===== src/rtl/uart_tx_drain_if.sv =====
// Read-side handshake between a registered-output sync FIFO and its single consumer.
// master = the consumer (pops), slave = the FIFO (supplies data and the empty flag).
interface uart_tx_drain_if;
  logic       fifo_empty;
  logic [7:0] fifo_dout;
  logic       fifo_rd_en;

  modport master (
    input  fifo_empty,
    input  fifo_dout,
    output fifo_rd_en
  );

  modport slave (
    output fifo_empty,
    output fifo_dout,
    input  fifo_rd_en
  );
endinterface


===== src/rtl/uart_tx_drain.sv =====
// 8N1 UART transmitter that autonomously drains a registered-output FIFO.
// Each byte is popped, captured one cycle later and shifted out LSB-first on tx.
module uart_tx_drain #(
  parameter int CLK_HZ = 50000000,
  parameter int BAUD   = 115200
) (
  input  logic            clk,
  input  logic            rstn,
  input  logic            enable,
  uart_tx_drain_if.master fifo,
  output logic            tx,
  output logic            busy,
  output logic            byte_done
);

  localparam int CLKS_PER_BIT = (CLK_HZ + BAUD / 2) / BAUD;
  localparam int CNT_W        = (CLKS_PER_BIT > 1) ? $clog2(CLKS_PER_BIT) : 1;
  localparam logic [CNT_W-1:0] CNT_RELOAD = CNT_W'(CLKS_PER_BIT - 1);
  localparam logic [CNT_W-1:0] CNT_ONE    = CNT_W'(1);

  generate
    if (CLKS_PER_BIT < 2) begin : g_bad_baud
      $error("uart_tx_drain: CLKS_PER_BIT must be >= 2");
    end
  endgenerate

  typedef enum logic [2:0] {
    S_IDLE,
    S_FETCH,
    S_LOAD,
    S_START,
    S_DATA,
    S_STOP
  } state_t;

  state_t           state_q, state_d;
  logic [CNT_W-1:0] cnt_q, cnt_d;
  logic [2:0]       bit_q, bit_d;
  logic [7:0]       shift_q, shift_d;
  logic             tx_q, tx_d;
  logic             cnt_zero;

  assign cnt_zero = (cnt_q == '0);

  // State register
  always_ff @(posedge clk or negedge rstn) begin
    if (!rstn) begin
      state_q <= S_IDLE;
    end else begin
      state_q <= state_d;
    end
  end

  // Next-state logic
  always_comb begin
    state_d = state_q;
    case (state_q)
      S_IDLE:  if (enable && !fifo.fifo_empty) state_d = S_FETCH;
      S_FETCH: state_d = S_LOAD;
      S_LOAD:  state_d = S_START;
      S_START: if (cnt_zero) state_d = S_DATA;
      S_DATA:  if (cnt_zero && (bit_q == 3'd7)) state_d = S_STOP;
      S_STOP:  if (cnt_zero) state_d = S_IDLE;
      default: state_d = S_IDLE;
    endcase
  end

  // Datapath: baud counter, bit index, shift register and the tx flop
  always_comb begin
    cnt_d   = cnt_q;
    bit_d   = bit_q;
    shift_d = shift_q;
    tx_d    = 1'b1;
    case (state_q)
      S_LOAD: begin
        shift_d = fifo.fifo_dout;
        cnt_d   = CNT_RELOAD;
      end
      S_START, S_DATA, S_STOP: begin
        if (cnt_zero) begin
          cnt_d = CNT_RELOAD;
          if (state_q == S_START) begin
            bit_d = 3'd0;
          end else if (state_q == S_DATA) begin
            bit_d   = bit_q + 3'd1;
            shift_d = {1'b0, shift_q[7:1]};
          end
        end else begin
          cnt_d = cnt_q - CNT_ONE;
        end
      end
      default: ;
    endcase
    // tx is registered, so its next level follows the state being entered
    case (state_d)
      S_START: tx_d = 1'b0;
      S_DATA:  tx_d = shift_d[0];
      default: tx_d = 1'b1;
    endcase
  end

  always_ff @(posedge clk or negedge rstn) begin
    if (!rstn) begin
      cnt_q   <= '0;
      bit_q   <= 3'd0;
      shift_q <= 8'h00;
      tx_q    <= 1'b1;
    end else begin
      cnt_q   <= cnt_d;
      bit_q   <= bit_d;
      shift_q <= shift_d;
      tx_q    <= tx_d;
    end
  end

  // Outputs decoded from state
  always_comb begin
    fifo.fifo_rd_en = (state_q == S_FETCH);
    busy            = (state_q != S_IDLE);
    byte_done       = (state_q == S_STOP) && cnt_zero;
  end

  assign tx = tx_q;

endmodule


===== src/flat_wrapper.sv =====
// flat-port wrapper written by rule: the top's interface ports become plain ports
module uart_tx_drain_flat 
#(
  parameter int CLK_HZ = 50000000,
  parameter int BAUD   = 115200
)
  (clk, rstn, enable, tx, busy, byte_done, fifo_fifo_empty, fifo_fifo_dout, fifo_fifo_rd_en);
  uart_tx_drain_if fifo_i ();
  input  logic clk;
  input  logic rstn;
  input  logic enable;
  output logic tx;
  output logic busy;
  output logic byte_done;
  input wire logic [$bits(fifo_i.fifo_empty)-1:0] fifo_fifo_empty;
  input wire logic [$bits(fifo_i.fifo_dout)-1:0] fifo_fifo_dout;
  output wire logic [$bits(fifo_i.fifo_rd_en)-1:0] fifo_fifo_rd_en;
  assign fifo_i.fifo_empty = fifo_fifo_empty;
  assign fifo_i.fifo_dout = fifo_fifo_dout;
  assign fifo_fifo_rd_en = fifo_i.fifo_rd_en;
  uart_tx_drain #(.CLK_HZ(CLK_HZ), .BAUD(BAUD)) u_core (.clk(clk), .rstn(rstn), .enable(enable), .fifo(fifo_i), .tx(tx), .busy(busy), .byte_done(byte_done));
endmodule

===== config.mk =====
export PLATFORM = ihp-sg13g2
export DESIGN_NAME = uart_tx_drain_flat
export DESIGN_NICKNAME = d
export VERILOG_FILES = /design/src/rtl/uart_tx_drain_if.sv /design/src/rtl/uart_tx_drain.sv /design/src/flat_wrapper.sv
export SDC_FILE = /design/constraint.sdc
export NUM_CORES = 1
export LEC_CHECK = 0
export ABC_AREA = 1
export BUFFER_PORTS_ARGS = -buffer_cell sg13g2_buf_4
export CORE_MARGIN = 17
export CORE_UTILIZATION = 37
export DETAILED_ROUTE_END_ITERATION = 8
export PLACE_DENSITY = 0.55
export SYNTH_ARGS = -nofsm -noshare
export SYNTH_HDL_FRONTEND = slang
export SYNTH_SLANG_ARGS = --single-unit

===== constraint.sdc =====
create_clock -name clk -period 0.9 [get_ports clk]
set_clock_uncertainty 0.1 [all_clocks]
set_input_delay 0.135 -clock clk [delete_from_list [all_inputs] [get_ports clk]]
set_output_delay 0.135 -clock clk [all_outputs]
set_load 0.1 [all_outputs]

# Word-level counts from Yosys, hierarchy flattened
# Index checks and enable logic that the tools add are counted.
# Widths: inputs -> output; s select.
word_totals:
  ff_bits: 24
  inputBits: 12
  output_inout_bits: 4
classes:
  add_sub_neg: 2
  n_eq_ne: 11
  mux: 14
  reduce_logical: 12
op_table:
  columns: ["op", "n"]
  rows:
  - ["$mux 8", 3]
  - ["$mux 3", 6]
  - ["$pmux 3 s6", 1]
  - ["$pmux 9 s2", 1]
  - ["$pmux 8 s2", 1]
  - ["$eq 3x3->1 const B", 4]
  - ["$eq 3x2->1 const B", 3]
  - ["$logic_not 9->1", 1]
  - ["$mux 9", 1]
  - ["$sub 9x1->9 const B", 1]
  - ["$ne 2x1->1 const B", 2]
  - ["$reduce_and 4->1", 1]
  - ["$reduce_bool 2->1", 2]
  - ["$add 3x1->3 const B", 1]
  - ["$eq 3x1->1 const B", 1]
  - ["$logic_and 1x1->1", 3]
  - ["$logic_not 3->1", 1]
  - ["$reduce_and 3->1", 1]
  - ["$reduce_bool 3->1", 1]
  - ["$reduce_or 3->1", 1]
  - ["$ne 2x2->1 const B", 1]
  - ["$pmux 1 s2", 1]
  - ["$logic_not 1->1", 1]

# Longest topological paths before layout
logic_depth:
  word_depth: 6
  mapped_depth: 10
  mapped_depth_nobuf: 10

# Worst setup path after synthesis
# OpenSTA, ideal clock, no wires.
synth_timing:
  path_type: "register to register"
  startpoint: "register u_core.state_q[0]"
  endpoint: "register u_core.state_q[1]"
  t_arrival_ps: 1486
  required_time_ps: 672
  setup_slack_ps: -814
  path_stages_with_launch: 4
  n_path_buf: 0
  synth_period_minus_slack_ps: 1714
  cell_sequence: "dfrbpq_1 -> inv_1 -> nor3_1 -> nand2b_1"
synth_via:
  elab_chain_len: 2
synth_rtl:
  columns: ["item", "line_no", "source"]
  rows:
  - ["from (decl)", "uart_tx_drain.sv:36", "state_t state_q, state_d;"]
  - ["from (signal assigned)", "uart_tx_drain.sv:50", "state_q <= state_d;"]
  - ["$eq 3x1->1", null, null]
  - ["via fifo_fifo_rd_en", "flat_wrapper.sv:17", "output wire logic [$bits(fifo_i.fifo_rd_en)-1:0] fifo_fifo_rd_en;"]
  - ["$pmux 3 s6", "uart_tx_drain.sv:57", "case (state_q)"]
  - ["via u_core.state_d[1]", "uart_tx_drain.sv:36", null]
# The timed path passes the listed nets, and every way through them passes these cells.
# A chain may end at the register's enable or synchronous reset.

# Worst setup path in the final report
layout_timing:
  startpoint: "register u_core.state_q[2]"
  endpoint: "output port byte_done"
layout_via:
  elab_chain_len: 2
layout_rtl:
  columns: ["item", "line_no", "source"]
  rows:
  - ["$eq 3x3->1", "uart_tx_drain.sv:120", "byte_done = (state_q == S_STOP) && cnt_zero;"]
  - ["$logic_and 1x1->1", "uart_tx_drain.sv:120", null]
  - ["to (decl)", "flat_wrapper.sv:14", "output logic byte_done;"]
# Every way passes these cells.

==> results.rst <==
.. list-table::
   :header-rows: 1

   * - Metric
     - Value
   * - Outcome
     - finished with violations
   * - Failing checks
     - setup timing
   * - Syn avg cell area
     - 15.3 um2
   * - Reg clk slew, reported paths
     - 0.05 ns
   * - Wire length reported by the detailed router
     - 4680 um
   * - Final hold violation count
     - 0
   * - Ant. Diodes
     - 0
   * - RSZ-0062 raised after global routing
     - true
   * - Critical path endpoint category
     - primary output
   * - Overall power consumption
     - 0.00197 W
   * - Leakage component of the power
     - 157 nW
   * - Critical Path Start Type
     - flop
   * - Critical hold path startpoint
     - fifo_fifo_dout[4]
   * - Startpoint of the worst-slack reg-to-reg timing path
     - u_core.cnt_q[7]
   * - Critical setup path kind
     - flop to primary output
   * - GRT Resource Usage Total
     - 5.48%
   * - Number of synthesized register bits
     - 24
   * - Tap cell count
     - 0
   * - Depth of the worst hold-timing path
     - 3
   * - Area of the die
     - 12,400 um2
   * - Instance count of the mapped netlist
     - 145
   * - DRT iter0 DRCs
     - 55
   * - Number of nets at the end of the flow
     - 251
   * - Share of final-layout standard cells stronger than drive strength 1
     - 40.4%
   * - Starting density of the core
     - 40.2%
   * - R2r worst-path depth
     - 11
   * - Synth top area cells
     - dfrbpq_1 (53%), inv_1 (5.6%), nand2_2 (4.9%)
   * - Worst slew margin
     - 93.2%
   * - Area fraction of the dominant cell type after synthesis
     - 53.0%
   * - Library cell used as clock root buffer
     - buf_4
   * - Estimated wirelength of the detail-placed design
     - 3330 um
   * - Number of vias per cell after detailed routing
     - 5.17
   * - List of most frequent post-synthesis cells
     - dfrbpq_1 (24), inv_1 (23), nor2_1 (12)
   * - Number of warnings reported in the yosys synthesis log
     - 1
   * - Final count of negative-setup-slack endpoints
     - 27
   * - Synth Flop Type
     - dfrbpq_1
   * - Residual DRC
     - 0
   * - Floorplan core area
     - 5520 um2
   * - Number of nets with antenna violations after routing
     - 0
   * - Destination of the worst register-to-register timing path
     - u_core.tx
   * - Maximum level of the CTS H-tree
     - 2
   * - TritonCTS clock tree
     - built
   * - Final-report max-slew violation count
     - 0
   * - Cell with the most instances after synthesis
     - dfrbpq_1
   * - Share of the cycle needed by the critical path after routing
     - 129%
   * - Peak fanout along the critical path
     - 3
   * - TritonRoute pass-1 iters
     - 4
   * - Critical path required time
     - 0.66 ns
   * - Total of max-cap violations
     - 0
   * - Inserted Clock Buffers
     - 5
   * - Area growth from synthesis to final layout
     - 52.9%
   * - Setup slack of the critical path after layout
     - -0.261 ns
   * - Post-layout instance count excluding filler cells
     - 240
   * - Power density of the placed cells
     - 580 nW/um2
   * - Max-fanout violation count
     - 0
   * - Hold worst-path end
     - u_core.shift_q[4]
   * - Via count of the first global-routing pass
     - 1,310
   * - Sum of overflow across all layers after global routing
     - 0
   * - Fin util
     - 61.5%
   * - Number of antenna violations at the first check in global routing
     - 0
   * - Max IR drop VDD
     - 3.73 mV
   * - First-pass GRT wire length
     - 7530 um
   * - FF-to-FF setup slack
     - -0.24 ns
   * - Post-Synthesis Cell Area
     - 2220 um2
   * - Maximum number of pins on one net before global-route repair
     - 9
   * - Total via count after detailed routing
     - 1,240
   * - Number of nets in the synthesized netlist
     - 157
   * - Post-synth cell types
     - 20
   * - Floorplan die height
     - 111 um
   * - Count of buffers inserted at the top-level ports
     - 15
   * - Register cell area after layout
     - 1190 um2
   * - IO Pins
     - 16
   * - Clock sink count
     - 24
   * - Portion of the post-synthesis area used by sequential elements
     - 53.0%
   * - Routed len/inst
     - 19.5 um
   * - Final min period
     - 1.16 ns
   * - Path category of the worst min-delay check
     - primary input to flop
   * - Multi-input gate area
     - 980 um2
   * - Slew at the pin closest to its max-slew limit
     - 0.171 ns
   * - GP Congestion
     - 0.465
   * - Cell row count
     - 19
   * - Total instance count after detailed placement
     - 213
   * - Yosys top cell by area
     - dfrbpq_1
   * - Layout fillers
     - 298
   * - CTS max path bufs
     - 2
   * - Die Span X
     - 111 um
   * - Clock insertion delay at the later pin of the skew report
     - 0.19 ns
   * - Critical Path AT
     - 0.93 ns
   * - Peak clock frequency supported by timing
     - 0.862 GHz
==> final cells by class <==
| class | instances | area share [%] |
|---|---|---|
| inverter | 27 | 5.14 |
| sequential | 24 | 35.0 |
| timing repair buffer | 87 | 28.1 |
| clock buffer | 8 | 2.78 |
| multi-input combinational | 94 | 28.9 |
==> cell families after synthesis <==
logic type | after synthesis | share of synthesized area, %
compound gates | 28 | 12.3
buf+inv | 27 | 7.28
flops | 24 | 53.0
simple gates | 66 | 27.4
==> metal layers <==
| layer | global-route usage, % | routed length, um |
|---|---|---|
| Metal5 | 0 | 0 |
| Metal4 | 0 | 88 |
| Metal3 | 8.03 | 1880 |
| Metal2 | 14.7 | 2720 |
==> worst max path at each step <==
stage	from	end	slack (ns)	depth (start not counted)
final	u_core.state_q[2]	byte_done	-0.26	7
after CTS	u_core.state_q[2]	byte_done	-0.25	7
after floorplan	u_core.state_q[0]	u_core.tx	-0.63	8
after global placement	u_core.cnt_q[0]	u_core.tx	-0.19	9
after detailed placement	u_core.state_q[2]	u_core.cnt_q[7]	-0.20	10
after global routing	u_core.state_q[2]	byte_done	-0.33	7
==> registers in the layout, summed over array words and instances (netlist names) <==
name	cells
u_core.cnt_q	9
u_core.shift_q	8
u_core.bit_q	3
u_core.state_q	3
u_core.tx	1
==> critical path, stage by stage (launching register included) <==
cell      delay (ns)
dfrbpq_2        0.20
inv_4           0.03
nor2_2          0.07
inv_2           0.05
buf_8           0.08
nor2_2          0.05
nor2b_2         0.12
buf_8           0.12
==> cells in the final DEF, fill, tap and decap left out, types with 9 or more instances in the layout <==
cell,n
buf_1,55
dfrbpq_1,17
nor2_2,16
nand3_1,10
buf_8,10
inv_1,18
nand2_1,9
nand2_2,12
buf_4,18
buf_2,10
o21ai_1,10
==> power by group <==
part           switching (W)  internal [W]   total, W
sequential        0.00000528       0.00141    0.00141
combinational      0.0000273     0.0000358  0.0000631
clock               0.000248      0.000243   0.000490
total               0.000280       0.00169    0.00197
==> timing repair <==
action	in CTS	in global routing
gates resized for setup	23	25
pin swaps	12	14
hold endpoints to repair	1	0
hold buffers	1	0
setup buffers	14	10
setup endpoints to repair	26	27
==> per-stage QoR <==
| step | TNS [ns] | setup slack (ns) | hold WS (ns) | cell area (um2) |
|---|---|---|---|---|
| after floorplan | -2.57 | -0.629 | 0.132 | 2240 |
| after global placement | -3.19 | -0.195 | 0.189 | 2870 |
| after detailed placement | -3.50 | -0.196 | 0.188 | 2870 |
| after CTS | -4.47 | -0.248 | 0.0391 | 3210 |
| after global routing | -6.74 | -0.327 | 0.0342 | 3390 |
| final | -4.85 | -0.261 | 0.0429 | 3390 |
Power figures use the tool's default switching activity.
